File: config.mk
export PLATFORM = ihp-sg13g2
export DESIGN_NAME = wb_unit
export DESIGN_NICKNAME = d
export VERILOG_FILES = /design/src/rtl/soin_pkg.sv /design/src/rtl/wb_unit_ld_format.sv /design/src/rtl/wb_unit.sv
export SDC_FILE = /design/constraint.sdc
export NUM_CORES = 1
export LEC_CHECK = 0
export ABC_AREA = 1
export BUFFER_PORTS_ARGS = -buffer_cell sg13g2_buf_2
export CAP_MARGIN = 20
export CORE_MARGIN = 20
export CORE_UTILIZATION = 50
export DETAILED_ROUTE_END_ITERATION = 16
export HOLD_SLACK_MARGIN = 0.02
export MAX_ROUTING_LAYER = Metal4
export PLACE_DENSITY = 0.79
export SLEW_MARGIN = 20
export SYNTH_ARGS = -nofsm -noshare
export SYNTH_HDL_FRONTEND = slang
export SYNTH_SLANG_ARGS = --single-unit
File: constraint.sdc
create_clock -name i_clk -period 3.5 [get_ports i_clk]
set_clock_uncertainty 0.1 [all_clocks]
set_input_delay 0.525 -clock i_clk [delete_from_list [all_inputs] [get_ports i_clk]]
set_output_delay 0.525 -clock i_clk [all_outputs]
set_load 0.05 [all_outputs]
File: src/rtl/soin_pkg.sv
// Shared types and constants for the soin core pipeline.
// Register and data widths, register count and load funct3 encodings.
package soin_pkg;

   typedef logic [31:0] data_t;
   typedef logic [4:0]  reg_t;

   localparam int N_REG = 32;

   localparam logic [2:0] F3_LB  = 3'b000;
   localparam logic [2:0] F3_LH  = 3'b001;
   localparam logic [2:0] F3_LW  = 3'b010;
   localparam logic [2:0] F3_LBU = 3'b100;
   localparam logic [2:0] F3_LHU = 3'b101;

endpackage

File: src/rtl/wb_unit_ld_format.sv
// Load data formatter: extracts byte/half/word at the address offset
// and sign- or zero-extends according to funct3.
module ld_format
   import soin_pkg::*;
(
   input  logic [2:0] i_funct3,
   input  logic [1:0] i_off,
   input  data_t      i_rdata,
   output data_t      o_data
);

   logic [7:0]  byte_v;
   logic [15:0] half_v;

   // Halfword select uses only off[1]; a misaligned off[0] is ignored.
   assign byte_v = i_rdata[{i_off, 3'b000} +: 8];
   assign half_v = i_rdata[{i_off[1], 4'b0000} +: 16];

   always_comb begin
      case (i_funct3)
         F3_LB:   o_data = {{24{byte_v[7]}}, byte_v};
         F3_LH:   o_data = {{16{half_v[15]}}, half_v};
         F3_LBU:  o_data = {24'd0, byte_v};
         F3_LHU:  o_data = {16'd0, half_v};
         default: o_data = i_rdata;
      endcase
   end

endmodule

File: src/rtl/wb_unit.sv
// Write-back stage: merges ALU results and load responses onto the register
// file write port and tracks pending loads so decode can stall on hazards.
module wb_unit
   import soin_pkg::*;
#(
   parameter int MAX_OUTST = 2,
   parameter int CNT_W     = $clog2(MAX_OUTST + 1)
) (
   input  logic       i_clk,
   input  logic       i_rstn,
   input  logic       i_alu_valid,
   input  reg_t       i_alu_rd,
   input  data_t      i_alu_data,
   input  logic       i_ld_valid,
   output logic       o_ld_ready,
   input  reg_t       i_ld_rd,
   input  logic [2:0] i_ld_funct3,
   input  logic [1:0] i_ld_off,
   input  data_t      i_ld_rdata,
   input  logic       i_issue_ld,
   input  reg_t       i_issue_rd,
   input  reg_t       i_dec_rs1,
   input  reg_t       i_dec_rs2,
   input  reg_t       i_dec_rd,
   output logic       o_stall,
   output logic       o_issue_full,
   output logic       o_Wen,
   output reg_t       o_Wnum,
   output data_t      o_Wd
);

   logic             hold_v;
   reg_t             hold_rd;
   data_t            hold_data;
   data_t            fmt_data;
   logic [N_REG-1:1] pending_q;
   logic [N_REG-1:0] pend_vec;
   logic [N_REG-1:0] pend_nx;
   logic [CNT_W-1:0] cnt_q;
   logic             ld_acc;
   logic             alu_sel;
   logic             drain;
   logic             cnt_inc;

   ld_format u_ld_format (
      .i_funct3 (i_ld_funct3),
      .i_off    (i_ld_off),
      .i_rdata  (i_ld_rdata),
      .o_data   (fmt_data)
   );

   // ALU has no backpressure, so it always wins; x0 writes are dropped and
   // leave the slot free for the hold register.
   assign o_ld_ready   = ~hold_v;
   assign ld_acc       = i_ld_valid & ~hold_v;
   assign alu_sel      = i_alu_valid & (i_alu_rd != '0);
   assign drain        = ~alu_sel & hold_v;
   assign o_issue_full = (cnt_q == CNT_W'(MAX_OUTST));
   assign cnt_inc      = i_issue_ld & ~o_issue_full;
   assign pend_vec     = {pending_q, 1'b0};
   assign o_stall      = pend_vec[i_dec_rs1] | pend_vec[i_dec_rs2] |
                         pend_vec[i_dec_rd] | o_issue_full;

   // NOTE: every variable written in always_comb gets a default first, so no latch is inferred.
   always_comb begin
      pend_nx = pend_vec;
      if (drain)
         pend_nx[hold_rd] = 1'b0;
      if (i_issue_ld && (i_issue_rd != '0))
         pend_nx[i_issue_rd] = 1'b1;
   end

   // NOTE: sequential state uses non-blocking assignments only.
   always_ff @(posedge i_clk) begin
      if (!i_rstn) begin
         o_Wen     <= 1'b0;
         o_Wnum    <= '0;
         o_Wd      <= '0;
         hold_v    <= 1'b0;
         pending_q <= '0;
         cnt_q     <= '0;
      end else begin
         if (alu_sel) begin
            o_Wen  <= 1'b1;
            o_Wnum <= i_alu_rd;
            o_Wd   <= i_alu_data;
         end else if (hold_v) begin
            o_Wen  <= 1'b1;
            o_Wnum <= hold_rd;
            o_Wd   <= hold_data;
         end else begin
            o_Wen  <= 1'b0;
         end

         if (ld_acc && (i_ld_rd != '0))
            hold_v <= 1'b1;
         else if (drain)
            hold_v <= 1'b0;

         pending_q <= pend_nx[N_REG-1:1];

         if (cnt_inc && !ld_acc)
            cnt_q <= cnt_q + CNT_W'(1);
         else if (ld_acc && !cnt_inc && (cnt_q != '0))
            cnt_q <= cnt_q - CNT_W'(1);
      end
   end

   // NOTE: payload registers are qualified by hold_v, so they carry no reset.
   always_ff @(posedge i_clk) begin
      if (ld_acc) begin
         hold_rd   <= i_ld_rd;
         hold_data <= fmt_data;
      end
   end

endmodule

After elaboration in Yosys (flattened, before gate mapping)

Index checks and enable logic that the tools add are counted.

$add $sub $neg: 2
Order comparisons: 7
Equality and inequality tests: 4
Shift-type cells: 2
Mux-type cells: 23
Bitwise operators: 13
Reduce and logical (&&, ||, !) cells: 17

Operators with widths:

| operator              | count |
|---|---|
| $mux W32              | 4 |
| $pmux W32 S4          | 1 |
| $and A32 B32 Y32      | 1 |
| $not A32 Y32          | 1 |
| $or A32 B32 Y32       | 1 |
| $shiftx A32 B6 Y16    | 1 |
| $shiftx A32 B6 Y8     | 1 |
| $lt A5 B6 Y1 const B  | 5 |
| $bmux W1 S5           | 3 |
| $reduce_bool A5 Y1    | 3 |
| $demux W1 S5          | 2 |
| $ge A5 B1 Y1 const B  | 2 |
| $mux W5               | 2 |
| $mux W1               | 9 |
| $reduce_bool A2 Y1    | 4 |
| $logic_and A1 B1 Y1   | 7 |
| $eq A3 B3 Y1 const B  | 2 |
| $and A1 B1 Y1         | 4 |
| $mux W2               | 2 |
| $eq A3 B1 Y1 const B  | 1 |
| $logic_not A3 Y1      | 1 |
| $not A1 Y1            | 3 |
| $or A1 B1 Y1          | 3 |
| $add A2 B1 Y2 const B | 1 |
| other kinds (3)       | 4 |

Register bits: 109
Logic and storage cells: 76

Logic depth before layout (Yosys ltp)

Gate-level depths: netlist of the first run.

Depth after elaboration: 9
Depth in mapped cells: 12
Gate-level depth less buffers: 11

Cells and area by module

Synthesis of the first run repeated with hierarchy kept, for this count alone.

Cells, all modules: 861
Area, all modules: 11,999.5 um^2

By module, submodules not included:

| module    | times used | cells each | area an instance (um^2) |
|---|---|---|---|
| wb_unit   | 1          | 726        | 10,849.2 |
| ld_format | 1          | 135        | 1,150.3 |

Worst setup path after synthesis of the first run

OpenSTA, ideal clock, no wires.

Path type: input -> output
From: input i_dec_rd[2]
To: output o_stall
Arrival time: 1.523 ns
Path slack: 1.352 ns
Cell stages on the path: 9
Path through: buf_2 -> buf_1 -> nand2_1 -> a21oi_1 -> nor2_1 -> nor3_1 -> nor2_1 -> nor2_1 -> nand3_1

Cells in the longest elaborated chain, start to end: 4

Ends and longest elaborated chain:

| element                       | line          | text |
|---|---|---|
| start, declared               | wb_unit.sv:24 | `input reg_t i_dec_rd,` |
| $bmux W1 S5                   | wb_unit.sv:62 | `pend_vec[i_dec_rd] \| o_issue_full;` |
| $mux W1 (implied by the code) | wb_unit.sv:62 |  |
| $or A1 B1 Y1                  | wb_unit.sv:61 | `assign o_stall = pend_vec[i_dec_rs1] \| pend_vec[i_dec_rs2] \|` |
| $or A1 B1 Y1                  | wb_unit.sv:62 |  |
| end, declared                 | wb_unit.sv:25 | `output logic o_stall,` |

No other way between the ends. The select of a mux whose other input is x is not followed.

Final worst setup path of the first run

Ends and elaborated chain as after synthesis.

==> results.yml, run 1 <==
synth:
  synth_cells: 839
  yosys_register_bits: 109
  synth.area.top_cells: "dfrbpq_1, nand2_1, a21oi_1"
  synth_mux_area_share_pct: 1.41
  ys_seq_area_share_pct: 46.2
  synth_top_cell_by_area: "dfrbpq_1"
  synth_top_area_share_pct: 46.2
  synth.avg_cell_area_um2: 13.8
  netlist_area_um2: 11600
  synth-simple-area-share_pct: 24.3
  synth_comb_area_leader: "simple AND/OR/NAND/NOR gates"
  ys_types: 26
  synthXorXnorAreaFrac_pct: 0.251
  synth_compound_area_share_pct: 19.2
  yosysWarnings: 1
timing:
  slew_viol_final: 0
  drv_fanout: 1
  rsz0062_at_grt: "no"
  setup_viol_count_final: 0
  fin_crit_sh_pct: 65.9
  holdWs_ns: 0.199
  clock.fmax_mhz: 433
  setup_tns_ns: 0
  fin_ws_ns: 1.19
  hold_violations: 0
  fin_crit_ns: 2.31
  maxSlewHeadroom_pct: 82.3
  worstMarginPinSlew_ns: 0.444
run_status:
  outcome: "finished with violations"
  violations: "fanout limit"
global_routing:
  grt_pass1_wl_mm: 44.0
  grt_pass1_vias: 6687
  antenna_found_initial: 0
  gr-total-overflow: 0
  grt_max_degree: 17
  grtUsageTotal_pct: 14.7
cells_and_area:
  synthToLayoutAreaGrowth_pct: 24.1
  layout-drive-gt1-share_pct: 15.0
  postLayoutCoreUtil_pct: 64.2
  antenna_cells: 0
  final_area_um2: 14400
  fin_cells: 1115
  nets: 1218
setup_path:
  timing.rr.start: "hold_v"
  regToRegEndpoint: "hold_data[16]"
  r2r_slack_ns: 2.01
  crit_required_ns: 2.87
  cp-start-kind: "input port"
  reg2regPathDepth: 8
  crit_path_end_kind: "output pin"
  cp_max_fo: 8
  path_class: "in2out"
  critPathArrivalTime_ns: 1.68
hold_path:
  hold_path_depth: 2
  min_from: "hold_data[23]"
  hold_end: "hold_data[23]"
  min_path_type: "reg2reg"
placement:
  gp_congestion: 0.699
  placed_area_um2: 13600
  dp_hpwl_mm: 23.2
  dp.cells: 1095
  dp_slack_ns: 1.22
  port_buffers: 144
detailed_routing:
  remaining_drc_errors: 0
  dr.pass1.iters: 5
  via_count: 6499
  wl_per_cell_um: 25.7
  drtAntennaViolNets: 0
  routed_wl_mm: 28.7
  drt_iter0_markers: 539
  avgViaCountPerCell: 5.83
clock_tree:
  ctsResizeCount: 0
  clkSinkCount: 109
  clk_path_buf_depth: 2
  insertion_delay_ns: 0.30
  htreeDepth: 4
  cts-root-buf: "buf_8"
  cts_setup_buffers: 0
  cts_hold_buf: 0
  cts_buffers: 17
  cts_tree: "done"
  clk_pin_slew_ns: 0.03
power:
  powerDensity_nw_per_um2: 228
  cellLeakagePower_nw: 569
  power_mw: 3.28
  ir_drop_v: 0.00455
floorplanning:
  start_util_pct: 51.7
  fp.dieH_um: 192
  tap_cells: 0
  core-area_um2: 22400
  dieWidth_um: 192
  io_pins: 145
  placement_rows: 39
  die_area_um2: 36900
flow_run:
  drv_cap: 0
[Yosys cell counts]
master / instances
nor3_1: 16
nand2_1: 206
inv_1: 86
tiehi: 1
dfrbpq_1: 109
nor4_1: 5
o21ai_1: 21
xnor2_1: 2
nand3_1: 71
or2_1: 1
mux2_1: 9
buf_16: 1
a22oi_1: 66
nand2b_1: 10
buf_1: 39
nor3_2: 2
a21o_1: 9
nor2b_1: 7
nor2_1: 36
buf_2: 12
nand3b_1: 1
buf_4: 1
a221oi_1: 16
buf_8: 2
a21oi_1: 107
inv_2: 3
[how the worst max path moves through the flow]
stage,from,to,slack (ns),cells past startpoint
4_1_cts,i_dec_rd[2],o_stall,1.21,12
3_3_place_gp,i_dec_rd[2],o_stall,1.25,12
6_report,i_dec_rd[2],o_stall,1.19,12
5_1_grt,i_dec_rd[2],o_stall,1.07,12
3_5_place_dp,i_dec_rd[2],o_stall,1.22,12
2_1_floorplan,i_dec_rd[2],o_stall,1.35,9
[worst max-delay path: stages]
cell,delay (ns)
buf_2,0.08
buf_1,0.11
inv_2,0.09
buf_1,0.17
nand2_1,0.09
a21oi_1,0.07
nor2_1,0.05
nor3_1,0.13
nor2_1,0.07
nor2_1,0.06
nand3_1,0.08
buf_2,0.15
[sequential cells by signal, summed over array words and instances, names as in the netlist]
name,count
hold_data,32
o_Wd,32
pending_q,31
hold_rd,5
o_Wnum,5
cnt_q,2
hold_v,1
o_Wen,1
[power by group]
group          switching, mW  internal [mW]
Clock                  0.348          0.686
Sequential            0.0449           1.80
Combinational          0.261          0.135
Total                  0.653           2.62
[layout make-up]
cell class              instances  area (um^2)
clock buffers                  17          749
clock inverters                 3         16.3
fillers                      1186         8010
inverters                      89          490
multi-input cells             585         5230
flip-flops and latches        109         5340
tie cells                     109          791
repair buffers                203         1740
[cells in the final DEF (no fill, tap or decap)]
cell type / n
o21ai_1: 21
nor3_2: 2
buf_2: 145
dfrbpq_1: 109
nand2_1: 206
nor2b_1: 7
a21oi_1: 107
inv_2: 3
mux2_1: 9
tiehi: 109
nor4_1: 5
buf_16: 16
buf_1: 58
nor3_1: 16
nand3b_1: 1
nor2_1: 36
inv_1: 89
nand2b_1: 10
nand3_1: 71
a22oi_1: 66
or2_1: 1
xnor2_1: 2
buf_8: 1
a221oi_1: 16
a21o_1: 9
[logic make-up (layout without fill, tap and decap cells)]
group	after synthesis	in the layout
multiplexers	9	9
flip-flops	109	109
XOR/XNOR	2	2
AND/OR/NAND/NOR	355	355
other	1	109
AO/OA/AOI/OAI	219	219
buffers and inverters	144	312
[per-layer routing]
layer	wire, um	track usage, %	vias to the layer above
Metal5	0	-	-
Metal4	1630	0.232	0
Metal3	13700	18.0	243
Metal2	13300	24.8	2889
Metal1	-	-	3367
Power figures use the tool's default switching activity.
==> run 2, diff against run 1 <==
- PLACE_DENSITY: 0.79 -> 0.82
- clock period: 3.5 -> 1.9 ns (I/O delays scaled with it)
==> results.yml, run 2 (same netlist as run 1, synthesis figures left out) <==
cells_and_area:
  n_fill_cell: 1193
  layout-drive-gt1-share_pct: 15.5
  layout_common_cells: "nand2_1, buf_2, dfrbpq_1, tiehi, a21oi_1"
  nets: 1229
  antenna_cells: 0
  final_area_um2: 14500
  final_common_cell: "nand2_1"
  postLayoutCoreUtil_pct: 64.7
  synthToLayoutAreaGrowth_pct: 25.0
  largestRegisters: "hold_data x32, o_Wd x32, pending_q x31"
global_routing:
  gr-total-overflow: 0
  grt_pass1_vias: 6725
  antenna_found_initial: 0
  grt_max_degree: 17
  grtUsageTotal_pct: 14.5
  grt_pass1_wl_mm: 44.0
run_status:
  outcome: "finished with violations"
  violations: "fanout limit"
setup_path:
  crit_buf_inv: 4
  crit_start: "i_dec_rs1[2]"
  critPathArrivalTime_ns: 1.36
  crit_path_end_kind: "output pin"
  critPathTopFamily: "buffers and inverters"
  r2r_slack_ns: 0.53
  crit_path_frequent_cell: "buf_2"
  slowest_delay_ns: 0.17
  slowest_stage: "buf_1"
  timing.rr.start: "hold_v"
  cp-start-kind: "input port"
  cp_max_fo: 8
  path_class: "in2out"
  crit_required_ns: 1.51
  regToRegEndpoint: "hold_data[28]"
  crit_chain: "buf_2 -> buf_2 -> buf_1 -> nor2_1 -> o21ai_1 -> nand2_1 -> nand3_1 -> nor2b_1 -> nor2_1 -> nand3_1 -> buf_2"
  reg2regPathDepth: 7
clock_tree:
  clkSinkCount: 109
  insertion_delay_ns: 0.30
  cts-root-buf: "buf_8"
  cts_hold_buf: 0
  ctsResizeCount: 0
  cts_buffers: 17
  htreeDepth: 4
  cts_setup_buffers: 0
  cts_tree: "done"
  clk_path_buf_depth: 2
  clk_pin_slew_ns: 0.03
power:
  powerDensity_nw_per_um2: 418
  cellLeakagePower_nw: 564
  power_mw: 6.05
  ir_drop_v: 0.0213
detailed_routing:
  via_count: 6553
  drtAntennaViolNets: 0
  routed_wl_mm: 28.6
  dr.pass1.iters: 5
  drt_iter0_markers: 444
  avgViaCountPerCell: 5.82
  wl_metal2_mm: 13.7
  remaining_drc_errors: 0
  wl_metal4_mm: 1.43
  top_layer_used: "Metal4"
  wl_metal3_mm: 13.5
  wl_per_cell_um: 25.4
timing:
  setup_tns_ns: 0
  worstMarginPinSlew_ns: 0.394
  fin_crit_ns: 1.74
  hold_violations: 0
  maxSlewHeadroom_pct: 84.3
  fin_crit_sh_pct: 91.6
  slew_viol_final: 0
  clock.fmax_mhz: 575
  rsz0062_at_grt: "no"
  setup_viol_count_final: 0
  holdWs_ns: 0.0753
  drv_fanout: 1
flow_run:
  drv_cap: 0
floorplanning:
  start_util_pct: 51.7
  tap_cells: 0
  dieWidth_um: 192
  fp.dieH_um: 192
  core-area_um2: 22400
  io_pins: 145
  placement_rows: 39
  die_area_um2: 36900
hold_path:
  min_from: "i_ld_rd[0]"
  min_path_type: "in2reg"
  hold_path_depth: 3
  hold_end: "hold_rd[0]"
placement:
  gp_congestion: 0.697
  port_buffers: 144
  dp_hpwl_mm: 23.4
  placed_area_um2: 13700
==> run 2: cell count changes in the layout (fill, tap and decap cells not counted), sizes merged <==
cell	before	now
buf	220	231
==> run 2: tightest hold or removal path, stage by stage <==
cell	delay, ns
buf_2	0.06
nor2_1	0.03
a21oi_1	0.03
==> run 2: how the worst max path moves through the flow <==
stage | to | depth (start not counted)
after floorplan | o_stall | 9
after global placement | o_stall | 12
after detailed placement | o_stall | 12
after CTS | o_stall | 12
after global routing | o_stall | 13
final | o_stall | 11
==> run 2: per-stage QoR <==
step	cells	setup slack, ns
2_1_floorplan	947	0.232
3_3_place_gp	1106	0.187
3_5_place_dp	1106	0.183
4_1_cts	1126	0.177
5_1_grt	1126	0.0316
6_report	1126	0.160
==> run 2: layout make-up <==
cell class	count	area [um^2]	area share [%]
multi-input combinational	585	5230	36.2
sequential	109	5340	36.9
timing repair buffer	214	1850	12.8
inverter	89	490	3.39
clock buffer	17	749	5.18
clock inverter	3	16.3	0.113
tie	109	791	5.47
==> run 2: per-layer routing <==
metal | vias to the layer above | track usage [%]
Metal1 | 3395 | -
Metal2 | 2936 | 25.0
Metal3 | 222 | 17.6
Metal4 | 0 | 0.122
Metal5 | - | -
==> run 2: power by group <==
part	total [mW]	switching [mW]	internal (mW)
combinational	0.739	0.483	0.256
sequential	3.40	0.0828	3.32
clock	1.91	0.643	1.26
==> run 3, diff against run 2 <==
- CELL_PAD_IN_SITES_DETAIL_PLACEMENT: default -> 0
- CELL_PAD_IN_SITES_GLOBAL_PLACEMENT: default -> 1
- CORE_UTILIZATION: 50 -> 39
- PLACE_DENSITY: 0.82 -> 0.83
==> results.yml, run 3 (same netlist as run 1, synthesis figures left out) <==
placement:
  dp_hpwl_mm: 24.8
  placed_area_um2: 13700
  gp_congestion: 0.710
  port_buffers: 144
clock_tree:
  cts_tree: "done"
  cts_hold_buf: 0
  clk_path_buf_depth: 2
  cts_buffers: 17
  clk_pin_slew_ns: 0.03
  insertion_delay_ns: 0.30
  cts-root-buf: "buf_8"
  cts_setup_buffers: 0
  clkSinkCount: 109
  ctsResizeCount: 0
  htreeDepth: 4
setup_path:
  r2r_slack_ns: 0.54
  crit_required_ns: 1.51
  cp.depth: 13
  crit_end: "o_stall"
  crit_path_end_kind: "output pin"
  cp_max_fo: 8
  crit_buf_inv: 4
  critPathArrivalTime_ns: 1.35
  crit_start: "i_dec_rs1[2]"
  slowest_delay_ns: 0.16
  cp-start-kind: "input port"
  crit_chain: "buf_2 -> inv_1 -> buf_2 -> nand2_1 -> a21oi_1 -> nor2_1 -> nor2b_1 -> nand2_1 -> nand2_1 -> nor2b_1 -> nor2_1 -> nand3_1 -> buf_2"
  regToRegEndpoint: "hold_data[16]"
  slowest_stage: "buf_2"
  reg2regPathDepth: 7
  critPathTopFamily: "buffers and inverters"
  path_class: "in2out"
  timing.rr.start: "hold_v"
detailed_routing:
  drt_iter0_markers: 329
  drtAntennaViolNets: 0
  via_count: 6576
  wl_metal3_mm: 14.0
  wl_metal2_mm: 14.9
  routed_wl_mm: 30.1
  remaining_drc_errors: 0
  avgViaCountPerCell: 5.81
  wl_per_cell_um: 26.6
  dr.pass1.iters: 4
  wl_metal4_mm: 1.22
timing:
  slew_viol_final: 0
  clock.fmax_mhz: 578
  drv_fanout: 1
  fin_crit_sh_pct: 91.1
  fin_crit_ns: 1.73
  hold_violations: 0
  rsz0062_at_grt: "no"
  maxSlewHeadroom_pct: 82.5
  setup_viol_count_final: 0
  setup_tns_ns: 0
  worstMarginPinSlew_ns: 0.438
global_routing:
  grt_max_degree: 17
  grtUsageTotal_pct: 12.3
  grt_pass1_wl_mm: 44.9
  antenna_found_initial: 0
  gr-total-overflow: 0
  grt_pass1_vias: 6781
cells_and_area:
  layout-drive-gt1-share_pct: 15.2
  final_area_um2: 14500
  final_common_cell: "nand2_1"
  n_fill_cell: 1791
  seq_area_um2: 5340
  layout_common_cells: "nand2_1, buf_2, dfrbpq_1, tiehi, a21oi_1"
  largestRegisters: "hold_data x32, o_Wd x32, pending_q x31"
  antenna_cells: 0
  multi_input_area_um2: 5230
  nets: 1234
  synthToLayoutAreaGrowth_pct: 25.2
power:
  cellLeakagePower_nw: 929
  switching_power_mw: 1.21
  power.share.clock_pct: 31.6
  powerDensity_nw_per_um2: 418
  internal_power_mw: 4.84
  p_seq_share_pct: 56.1
  ir_drop_v: 0.0405
  combinationalPowerShare_pct: 12.3
  swShare_pct: 20.0
flow_run:
  drv_cap: 0
floorplanning:
  fp.dieH_um: 212
  placement_rows: 44
  tap_cells: 0
  io_pins: 145
  dieWidth_um: 212
  start_util_pct: 40.5
  core-area_um2: 28600
  die_area_um2: 45000
hold_path:
  min_path_type: "in2reg"
run_status:
  outcome: "finished with violations"
  violations: "fanout limit"
## run 3: cell type report
cell class / instances / share of cell area [%]
inverter: 89 / 3.38
timing repair buffer: 219 / 12.9
clock buffer: 17 / 5.17
sequential: 109 / 36.9
clock inverter: 3 / 0.113
multi-input combinational: 585 / 36.1
tie: 109 / 5.46
## run 3: worst register-to-register path: stages (launching register included)
cell and delay [ns]:
dfrbpq_1 0.19, inv_1 0.08, nand2_1 0.19, buf_1 0.19
buf_1 0.16, buf_1 0.16, a21oi_1 0.09, a22oi_1 0.07
## run 3: per-layer routing
metal | share of wire (%) | vias to the layer above | track usage, %
Metal2 | 49 | 2994 | 21.0
Metal1 | - | 3405 | -
Metal5 | 0 | - | -
Metal3 | 47 | 177 | 14.9
Metal4 | 4.0 | 0 | 0.385
## run 3: how the worst min path moves through the flow
stage,start,endpoint,slack (ns),depth (start not counted)
2_1_floorplan,hold_data[2],hold_data[2],0.17,2
3_5_place_dp,hold_data[2],hold_data[2],0.19,2
4_1_cts,i_ld_rd[0],hold_rd[0],0.06,3
5_1_grt,i_ld_rdata[1],hold_data[1],0.05,3
6_report,i_ld_rdata[1],hold_data[1],0.07,3
3_3_place_gp,hold_data[21],hold_data[21],0.19,2
## run 3: stage by stage
stage               instances  util, %  power [mW]  setup slack [ns]  hold slack, ns
finish                   1131     50.7        6.05             0.170          0.0701
global route             1131     50.7        6.25            0.0562          0.0544
CTS                      1131     50.7        6.08             0.180          0.0577
detailed placement       1111     48.0        4.15             0.189           0.190
global placement         1111     48.0        4.15             0.215           0.187
floorplan                 947        -        3.88             0.232           0.168
## run 3: power groups by stage
stage	clock network, mW	registers, mW	logic (mW)
after global placement	0	3.42	0.730
after floorplan	0	3.48	0.399
after detailed placement	0	3.42	0.730
after global routing	2.03	3.41	0.814
after CTS	1.95	3.40	0.734
final	1.91	3.40	0.741
